$ cat src/rtl/calc_sequencer.sv
// Calculator sequencer: collects operands over two ENTER presses, waits for the
// external add/two's-complement path to settle, then converts its magnitude to BCD.
module calc_sequencer #(
  parameter int DATA_W        = 4,
  parameter int BIN_W         = 8,
  parameter int SETTLE_CYCLES = 2
) (
  input  logic              clk,
  input  logic              reset,
  input  logic              enter_btn,
  input  logic [DATA_W-1:0] sw_data,
  input  logic              op_sel,
  output logic [DATA_W-1:0] calc_a,
  output logic [DATA_W-1:0] calc_b,
  output logic              calc_op,
  input  logic [BIN_W-1:0]  conv_bin,
  input  logic              conv_neg,
  output logic [3:0]        bcd_hund,
  output logic [3:0]        bcd_tens,
  output logic [3:0]        bcd_ones,
  output logic              neg_disp,
  output logic              busy,
  output logic              result_valid,
  output logic [2:0]        state_dbg
);

  typedef enum logic [2:0] {
    WAIT_A  = 3'd0,
    WAIT_B  = 3'd1,
    SETTLE  = 3'd2,
    CONVERT = 3'd3,
    SHOW    = 3'd4
  } state_t;

  localparam int SR_W   = 12 + BIN_W;
  localparam int ITER_W = $clog2(BIN_W + 1);

  state_t            state;
  state_t            state_next;
  logic              enter_q;
  logic              press;
  logic [3:0]        settle_cnt;
  logic [ITER_W-1:0] iter_cnt;
  logic [SR_W-1:0]   shift_reg;
  logic [SR_W-1:0]   shift_adj;
  logic              neg_lat;
  logic              fresh;
  logic              settle_done;
  logic              conv_done;

  assign press       = enter_btn & ~enter_q;
  assign settle_done = (settle_cnt == 4'(SETTLE_CYCLES - 1));
  assign conv_done   = (iter_cnt == ITER_W'(BIN_W - 1));
  assign busy        = (state == SETTLE) || (state == CONVERT);
  assign state_dbg   = state;

  always_ff @(posedge clk) begin
    if (reset) state <= WAIT_A;
    else       state <= state_next;
  end

  always_comb begin
    state_next = WAIT_A;
    case (state)
      WAIT_A:  state_next = press ? WAIT_B : WAIT_A;
      WAIT_B:  state_next = press ? SETTLE : WAIT_B;
      SETTLE:  state_next = settle_done ? CONVERT : SETTLE;
      CONVERT: state_next = conv_done ? SHOW : CONVERT;
      SHOW:    state_next = press ? WAIT_B : SHOW;
      default: state_next = WAIT_A;
    endcase
  end

  // Shift-add-3: any BCD nibble of 5 or more is corrected before the shift
  always_comb begin
    shift_adj = shift_reg;
    for (int i = 0; i < 3; i++) begin
      if (shift_reg[BIN_W + 4*i +: 4] >= 4'd5)
        shift_adj[BIN_W + 4*i +: 4] = shift_reg[BIN_W + 4*i +: 4] + 4'd3;
    end
  end

  always_ff @(posedge clk) begin
    if (reset) begin
      enter_q      <= 1'b1;
      calc_a       <= '0;
      calc_b       <= '0;
      calc_op      <= 1'b1;
      settle_cnt   <= '0;
      iter_cnt     <= '0;
      shift_reg    <= '0;
      neg_lat      <= 1'b0;
      fresh        <= 1'b0;
      bcd_hund     <= '0;
      bcd_tens     <= '0;
      bcd_ones     <= '0;
      neg_disp     <= 1'b0;
      result_valid <= 1'b0;
    end else begin
      enter_q      <= enter_btn;
      result_valid <= 1'b0;
      case (state)
        WAIT_A: begin
          if (press) calc_a <= sw_data;
        end
        WAIT_B: begin
          if (press) begin
            calc_b     <= sw_data;
            calc_op    <= op_sel;
            settle_cnt <= '0;
          end
        end
        SETTLE: begin
          settle_cnt <= settle_cnt + 4'd1;
          if (settle_done) begin
            shift_reg <= {12'b0, conv_bin};
            // A zero magnitude never shows a minus sign
            neg_lat   <= conv_neg & (|conv_bin);
            iter_cnt  <= '0;
          end
        end
        CONVERT: begin
          shift_reg <= shift_adj << 1;
          iter_cnt  <= iter_cnt + ITER_W'(1);
          if (conv_done) fresh <= 1'b1;
        end
        SHOW: begin
          if (fresh) begin
            bcd_hund     <= shift_reg[BIN_W + 8 +: 4];
            bcd_tens     <= shift_reg[BIN_W + 4 +: 4];
            bcd_ones     <= shift_reg[BIN_W +: 4];
            neg_disp     <= neg_lat;
            result_valid <= 1'b1;
            fresh        <= 1'b0;
          end
          if (press) calc_a <= sw_data;
        end
        default: ;
      endcase
    end
  end

endmodule

$ cat config.mk
export PLATFORM = ihp-sg13g2
export DESIGN_NAME = calc_sequencer
export DESIGN_NICKNAME = d
export VERILOG_FILES = /design/src/rtl/calc_sequencer.sv
export SDC_FILE = /design/constraint.sdc
export NUM_CORES = 1
export LEC_CHECK = 0
export BUFFER_PORTS_ARGS = -buffer_cell sg13g2_buf_2
export CAP_MARGIN = 10
export CORE_ASPECT_RATIO = 1.1
export CORE_UTILIZATION = 50
export CTS_BUF_LIST = sg13g2_buf_2
export DETAILED_ROUTE_END_ITERATION = 16
export GPL_ROUTABILITY_DRIVEN = 1
export PLACE_DENSITY_LB_ADDON = 0.3
export SLEW_MARGIN = 30
export SYNTH_ARGS = -nofsm -noshare
export SYNTH_HDL_FRONTEND = slang
export SYNTH_SLANG_ARGS = --single-unit
$ cat constraint.sdc
create_clock -name clk -period 0.9 [get_ports clk]
set_clock_uncertainty 0.05 [all_clocks]
set_input_delay 0.09 -clock clk [delete_from_list [all_inputs] [get_ports clk]]
set_output_delay 0.09 -clock clk [all_outputs]
set_load 0.05 [all_outputs]
==> key figures, run 1 <==
Synth
  • Synth warn: 1
  • Sequential area share after synthesis: 52.15%
  • Cell with the most instances after synthesis: dfrbpq_1
  • Synth top area share: 52.15%
  • Synth top area cells: dfrbpq_1 52%, nand2_1 7.0%, a21oi_1 6.8%, nand3_1 3.6%, nor3_1 3.0%
  • Synth Cell Area: 5354 um^2
  • Post-synthesis area per instance: 16.78 um^2
  • Netlist cell types: 34
  • Leading area contributor after synthesis: dfrbpq_1
  • Post-synth top cells: 57 x dfrbpq_1, 52 x nand2_1, 40 x a21oi_1
  • Syn Inst Count: 319
  • Flops & latches, synth: 57
  • Most used DFF post-synth: dfrbpq_1

Detailed routing
  • Metal2 wire length: 6.764 mm
  • Vias post-DR: 2944
  • 1st-pass router iterations: 4
  • Post-route DRC: 0
  • Wire length on Metal3: 4.337 mm
  • DR vias/cell: 5.513
  • Routed length per instance: 21.65 um
  • Uppermost layer routed: Metal4
  • Post-DRT Antenna Nets: 0
  • Metal4 wire length: 458 um
  • Final WL: 11.56 mm
  • DRT iter0 DRCs: 189

Layout
  • FILL cells: 409
  • Final instance area: 7954 um^2
  • Area Overhead vs Synth: 48.56%
  • Nets: 539
  • Number of diodes: 0
  • Fraction of layout cells with a size suffix above 1: 37.64%
  • Number of flip-flops in the largest register: 20
  • Post-layout utilization of the core: 76.38%

Worst setup path
  • Crit path arrival time: 1210 ps
  • Critical Path Start Type: flop
  • Critical-path maximum fanout: 5
  • CP Class: flop to flop
  • Setup crit end kind: flop
  • Worst Path Required: 1030 ps

STA
  • Final hold vios: 0
  • Rel. slew slack: 90.62%
  • Final setup fails: 54
  • Max-fanout violation count: 1
  • Fin. max-slew vios: 0
  • Minimum clock period: 1075 ps
  • RSZ-0062 raised after global routing: yes
  • Max Fclk: 930.5 MHz
  • Final Cycle Share: 119.4%
  • Final worst-path setup slack: -174.7 ps
  • Worst slew pin tran: 235.3 ps

GRT
  • Number of global-route vias before repair: 2885
  • GRT Total Usage: 8.095%
  • Grt ovf: 0
  • First-pass GRT wire length: 17.58 mm
  • Initial antenna violation count: 0
  • Largest net degree at the start of global routing: 17

Floorplanning
  • Die height: 143.5 um
  • Tapcell Cnt: 0
  • Initial Util: 51.41%
  • Num ports: 44
  • Die Area: 19190 um^2
  • Core area: 10410 um^2
  • Die X: 133.7 um
  • Floorplan row count: 28

Power and ir drop
  • Leakage: 220.5 nW
  • Peak supply drop: 7.132 mV
  • PwrDens: 615.7 nW/um^2

Run status
  • Status: complete, but fails checks
  • Failing checks: max-fanout violations, negative setup slack

Clocking
  • CTS sink count: 57
  • Num CTS Buffers: 17
  • Root Buffer: buf_2
  • CTS tree: done
  • Worst skew pair latency: 320 ps
  • Clk slew on worst S/H paths: 60 ps
  • Htree depth: 4
  • Clock Tree Buf Depth: 2

Worst hold path
  • HP Class: input pin to flop

Job
  • MaxCap Viol Count: 0

Placement
  • GP Congestion: 0.5681
  • IO buf count: 43
  • Area post-placement: 6701 um^2
  • Hpwl dp: 7.518 mm
-- per-stage QoR --
step / hold WS, ps / setup slack, ps / setup TNS [ps] / instances / power (W)
final: 76.05 / -174.7 / -5295 / 534 / 0.004898
after global routing: 49.86 / -253.7 / -8908 / 534 / 0.005069
after CTS: 23.63 / -126.6 / -4079 / 526 / 0.004872
after detailed placement: 227.3 / -96.36 / -1930 / 465 / 0.003654
after global placement: 224.9 / -47.10 / -1140 / 465 / 0.003652
after floorplan: 148.8 / -208.1 / -7131 / 375 / 0.003581
-- final cells by class --
cell class                 count  area [um^2]  area share [%]
sequential                    57         2803           35.24
multi-input combinational    237         2631           33.07
timing repair buffer         145         1802           22.65
tie                           57        413.7           5.201
clock buffer                  24        217.7           2.737
inverter                       7        48.99          0.6159
clock inverter                 7        38.10          0.4790
-- power by group --
| part | switching (W) | internal, W |
|---|---|---|
| logic | 0.000153 | 0.000130 |
| registers | 0.00000633 | 0.00341 |
| clock network | 0.000661 | 0.000536 |
| total | 0.000821 | 0.00408 |
-- worst paths after layout --
path                 from  cells after the start  slack [ps]          end
min reg2reg   bcd_tens[2]                      2         240  bcd_tens[2]
max reg2reg  state_dbg[0]                      6        -170    calc_b[0]
min             enter_btn                      4          80    calc_a[2]
max          state_dbg[0]                      6        -170    calc_b[0]
-- layer usage --
layer	vias to the layer above	global-route usage, %
Metal4	0	0
Metal2	1320	22.55
Metal5	-	0
Metal1	1524	-
Metal3	100	11.32
-- logic make-up after synthesis --
kind of cell	Yosys count	share of synthesized area (%)
AOI/OAI and AO/OA	79	15.11
xor gates and xnor gates	5	1.355
buffers and inverters	24	5.083
DFF	57	52.15
muxes	3	1.017
other	1	0.1355
and+or+nand+nor	150	25.14
-- worst max-delay path, stage by stage (launching register included) --
cell and delay [ps]:
dfrbpq_2 220, nand3b_1 130, buf_1 110, nor3_2 140
buf_2 150, nand2_2 80, a21oi_2 70
-- placed cells by master (no fill, tap or decap), types with 7 or more instances in the layout --
cell,count
nor2_1,16
buf_8,22
inv_1,12
nand2_2,40
nand2_1,13
nor3_1,11
o21ai_1,18
a21o_1,12
dlygate4sd3_1,15
nor3_2,10
nand3_1,21
a21oi_1,17
buf_2,77
and4_1,7
a221oi_1,9
a21oi_2,23
tiehi,57
buf_1,46
dfrbpq_1,51
-- what timing repair did --
item | CTS | global route
hold buffers | 15 | 0
endpoints found under the setup margin | 47 | 61
setup buffers | 16 | 10
resized for setup | 49 | 51
pin swaps | 31 | 32
hold endpoints to repair | 24 | 0
Power figures use the tool's default switching activity.
==> inputs of run 2 (changes only) <==
Settings changed: CORE_MARGIN set to 20.
==> run 2 against run 1 <==
  * The flow still finishes with violations (max-fanout violations, negative setup slack)
  * Highest routed layer unchanged
  * Combinational power down 9.9%
  * Fmax up 0.50%
  * Non-clock buffer count down 8
==> key figures, run 2 (same netlist as run 1, synthesis figures left out) <==
Run status
  • Status: complete, but fails checks
  • Failing checks: max-fanout violations, negative setup slack

STA
  • Minimum clock period: 1069 ps
  • Worst slew pin tran: 182.7 ps
  • Final setup fails: 57
  • RSZ-0062 raised after global routing: yes
  • Rel. slew slack: 92.71%
  • Fin. max-slew vios: 0
  • Max-fanout violation count: 1
  • Final Cycle Share: 118.8%
  • Final hold vios: 0
  • Final worst-path setup slack: -169.3 ps
  • Hold Slack: 32.00 ps
  • Max Fclk: 935.2 MHz

Worst setup path
  • CP top delay family: buffers and inverters
  • Crit path cell chain: nand2b_2 > inv_4 > buf_8 > nand3_1 > buf_1 > buf_2 > nand3_1 > a21oi_1
  • CP Class: flop to flop
  • Max incr delay on CP: 200 ps
  • Crit path arrival time: 1210 ps
  • Setup crit end kind: flop
  • Worst Path Required: 1040 ps
  • Buffer and inverter count on the worst path: 4
  • CP max-delay cell: dfrbpq_2
  • Cell mode on critical path: nand3_1
  • Critical-path maximum fanout: 4
  • Critical Path Start Type: flop

GRT
  • First-pass GRT wire length: 17.39 mm
  • Largest net degree at the start of global routing: 17
  • Global-route layer with the greatest usage: Metal2
  • Initial antenna violation count: 0
  • GR Util Metal2: 21.71%
  • Metal4 Use GR: 0%
  • GRT Total Usage: 7.405%
  • Grt ovf: 0
  • Number of global-route vias before repair: 2843
  • GRT Metal3 Usage: 9.630%

Layout
  • Final instance area: 7542 um^2
  • Most frequent cells in the layout: 78 x buf_2, 57 x tiehi, 53 x dfrbpq_1, 47 x buf_1, 34 x a21oi_1
  • Fraction of layout cells with a size suffix above 1: 30.23%
  • Number of diodes: 0
  • Nets: 531
  • Area Overhead vs Synth: 40.87%
  • Fin cells: 526
  • Number of flip-flops in the largest register: 20
  • Leading cell type in the layout, fill and taps excluded: buf_2

Floorplanning
  • Floorplan row count: 28
  • Die Area: 20600 um^2
  • Initial Util: 51.41%
  • Die height: 148.5 um
  • Tapcell Cnt: 0
  • Num ports: 44
  • Die X: 138.7 um
  • Core area: 10410 um^2

Placement
  • Hpwl dp: 7.578 mm
  • GP Congestion: 0.5284
  • DP Cell Count: 467
  • IO buf count: 43
  • Area post-placement: 6652 um^2

Clocking
  • Htree depth: 4
  • Worst skew pair latency: 310 ps
  • Clk slew on worst S/H paths: 60 ps
  • Clock Tree Buf Depth: 2
  • Num CTS Buffers: 17
  • CTS tree: done
  • Root Buffer: buf_2
  • CTS sink count: 57

Power and ir drop
  • Peak supply drop: 5.663 mV
  • Leakage: 223.3 nW
  • PwrDens: 640.8 nW/um^2

Worst hold path
  • HP Class: input pin to flop

Detailed routing
  • Post-DRT Antenna Nets: 0
  • Routed length per instance: 20.63 um
  • DR vias/cell: 5.363
  • Vias post-DR: 2821
  • 1st-pass router iterations: 4
  • DRT iter0 DRCs: 203
  • Post-route DRC: 0
  • Final WL: 10.85 mm

Job
  • MaxCap Viol Count: 0
run 2: report_power, final:
group          switching (W)  internal, W
clock network       0.000624     0.000536
registers         0.00000563      0.00341
logic               0.000140     0.000115
run 2: per-layer routing:
metal	wire, um	share of wire (%)	vias up
Metal3	3949	36	66
Metal2	6658	61	1245
Metal5	0	0	-
Metal4	242	2.2	0
Metal1	-	-	1510
run 2: path summary, 6_finish.rpt:
check | startpoint | endpoint | slack [ps] | cells after the start
worst min-delay path | reset | iter_cnt[2] | 30 | 3
worst max register to register | state_dbg[2] | shift_reg[18] | -170 | 8
worst min register to register | bcd_tens[1] | bcd_tens[1] | 240 | 2
worst max-delay path | state_dbg[2] | shift_reg[18] | -170 | 8
run 2: cell type report:
type                            instances  area [um^2]
Timing Repair Buffer                  137         1555
Fill cell                             511         2872
Inverter                                7        45.36
Tie cell                               57        413.7
Clock buffer                           24        217.7
Sequential cell                        57         2800
Clock inverter                          7        38.10
Multi-Input combinational cell        237         2473
run 2: what timing repair did:
| action | in CTS | in global routing |
|---|---|---|
| endpoints found under the setup margin | 53 | 60 |
| setup buffers | 8 | 6 |
| resized for setup | 35 | 14 |
| hold endpoints to repair | 18 | 0 |
| hold buffers | 14 | 0 |
| pin swaps | 16 | 14 |
run 2: per-stage QoR:
step / setup slack [ps] / util (%) / power (W) / setup TNS (ps)
2_1_floorplan: -208.1 / - / 0.003581 / -7131
3_3_place_gp: -77.42 / 63.87 / 0.003647 / -1451
3_5_place_dp: -81.46 / 63.87 / 0.003651 / -2042
4_1_cts: -134.6 / 71.17 / 0.004842 / -4992
5_1_grt: -260.9 / 72.42 / 0.004971 / -9767
6_report: -169.3 / 72.42 / 0.004834 / -5766
run 2: worst register-to-register path, stage by stage (launching register included):
cell,delay [ps]
dfrbpq_2,200
nand2b_2,120
inv_4,40
buf_8,70
nand3_1,110
buf_1,130
buf_2,100
nand3_1,50
a21oi_1,60
==> inputs of run 3 (changes only) <==
Settings changed: CAP_MARGIN 10 to 25, CORE_UTILIZATION 50 to 46.
==> run 3 against run 2 <==
  * The run still ends with max-fanout violations, negative setup slack unresolved
  * Worst hold slack better by 10 ps
  * First-iteration DRC count is 19% higher
  * Die area up 6.2%
  * Non-clock buffer count is 6 higher
  * Combinational power rose by 4%
  * Final cell count increased by 0.95%
  * Flip-flop and latch count stayed put
  * Design area is 4.1% higher
  * Critical path type unchanged
==> key figures, run 3 (same netlist as run 1, synthesis figures left out) <==
Clocking
  • CTS sink count: 57
  • Worst skew pair latency: 330 ps
  • Htree depth: 4
  • Clock Tree Buf Depth: 2
  • Num CTS Buffers: 17
  • Root Buffer: buf_2
  • Clk slew on worst S/H paths: 60 ps
  • CTS tree: done

STA
  • Minimum clock period: 1059 ps
  • Rel. slew slack: 91.17%
  • Worst slew pin tran: 221.4 ps
  • Hold Slack: 42.09 ps
  • Final Cycle Share: 117.7%
  • Final worst-path setup slack: -159.2 ps
  • Final hold vios: 0
  • Max-fanout violation count: 1
  • RSZ-0062 raised after global routing: yes
  • Final setup fails: 55
  • Fin. max-slew vios: 0
  • Max Fclk: 944.1 MHz

GRT
  • Grt ovf: 0
  • GRT Total Usage: 6.828%
  • Initial antenna violation count: 0
  • Largest net degree at the start of global routing: 17
  • Number of global-route vias before repair: 2770
  • First-pass GRT wire length: 16.75 mm

Detailed routing
  • Post-DRT Antenna Nets: 0
  • DR vias/cell: 5.301
  • Post-route DRC: 0
  • Final WL: 10.83 mm
  • DRT iter0 DRCs: 242
  • 1st-pass router iterations: 4
  • Routed length per instance: 20.39 um
  • Vias post-DR: 2815

Power and ir drop
  • Power, Total: 0.004836 W
  • Leakage: 263.3 nW
  • Peak supply drop: 5.985 mV
  • PwrDens: 616.1 nW/um^2

Floorplanning
  • Core area: 11210 um^2
  • Initial Util: 47.77%
  • Die X: 142.9 um
  • Num ports: 44
  • Die Area: 21880 um^2
  • Tapcell Cnt: 0
  • Die height: 153.2 um
  • Floorplan row count: 29

Layout
  • Number of flip-flops in the largest register: 20
  • Most frequent cells in the layout: 79 x buf_2, 57 x tiehi, 53 x dfrbpq_1, 39 x buf_1, 37 x nand2_2
  • Leading cell type in the layout, fill and taps excluded: buf_2
  • Fraction of layout cells with a size suffix above 1: 37.29%
  • Nets: 537
  • Area Overhead vs Synth: 46.59%
  • FILL cells: 523
  • Post-layout utilization of the core: 70.03%
  • Number of diodes: 0

Worst setup path
  • FF-to-FF path depth: 5
  • Critical-path maximum fanout: 6
  • CP Class: flop to flop
  • Worst r2r src: state_dbg[0]
  • Crit path arrival time: 1210 ps
  • Reg2Reg Capture Point: calc_b[2]
  • Setup crit end kind: flop
  • FF-to-FF setup slack: -160 ps
  • Critical Path Start Type: flop
  • Worst Path Required: 1050 ps

Placement
  • Hpwl dp: 7.450 mm
  • GP Congestion: 0.5352
  • IO buf count: 43

Worst hold path
  • Worst hold endpoint: neg_lat
  • Hold path start: conv_neg
  • HP Class: input pin to flop
  • Hold path cells: 5

Run status
  • Failing checks: max-fanout violations, negative setup slack
  • Status: complete, but fails checks

Job
  • MaxCap Viol Count: 0
==> run 3: changes by cell type in the layout (fill, tap and decap cells not counted), moves of 5 or more <==
cell     previous run  this run
a21oi_2             6        19
a21oi_1            34        21
buf_4               5        10
nor2_2              4         9
nand2_1            25        16
buf_1              47        39
nor2_1             17        12
nand2_2            28        37
buf_8              16        22
==> run 3: worst max path at each step <==
| stage | from | to | slack, ps | depth (start not counted) |
|---|---|---|---|---|
| after floorplan | state_dbg[0] | calc_op | -210 | 5 |
| after global placement | settle_cnt[2] | neg_lat | -50 | 5 |
| after detailed placement | state_dbg[2] | shift_reg[7] | -80 | 6 |
| after CTS | state_dbg[2] | busy | -100 | 4 |
| after global routing | state_dbg[0] | calc_b[2] | -220 | 5 |
| final | state_dbg[0] | calc_b[2] | -160 | 5 |
==> run 3: cell type report <==
class                      instances  area [um^2]  share of cell area (%)
multi-input combinational        237         2598                   33.10
timing repair buffer             143         1745                   22.24
clock inverter                     7        38.10                  0.4854
inverter                           7        45.36                  0.5779
sequential                        57         2800                   35.67
clock buffer                      23        208.7                   2.658
tie                               57        413.7                   5.270
==> run 3: per-stage QoR <==
step	worst slack (ps)	instances	area [um^2]	TNS, ps
2_1_floorplan	-208.1	375	5922	-7131
3_3_place_gp	-54.90	471	6688	-885.2
3_5_place_dp	-77.04	471	6688	-1932
4_1_cts	-96.65	520	7365	-2447
5_1_grt	-224.7	531	7849	-7567
6_report	-159.2	531	7849	-4130
==> run 3: layer usage <==
layer,vias up,wire length (um),GRT usage [%]
Metal1,1520,-,-
Metal2,1247,6384,18.42
Metal3,48,4181,9.792
Metal4,0,259,0
Metal5,-,0,0
==> run 3: where the power goes <==
group	switching, W	internal, W	total (W)
Combinational	0.000143	0.000123	0.000267
Clock	0.000636	0.000515	0.00115
Sequential	0.00000704	0.00341	0.00342
==> run 3: repair_timing <==
item,in CTS,in global routing
hold buffers,15,0
setup endpoints to repair,55,62
hold endpoints to repair,20,0
setup buffers,4,11
resized for setup,27,73
pin swaps,14,19
cloned,0,0
==> run 3: worst max-delay path, cell delays in order, from the launching register on <==
cell and delay, ps:
dfrbpq_2 220, nand3b_1 170, nor3_2 180, buf_2 170, nand2_2 70, a21oi_2 70
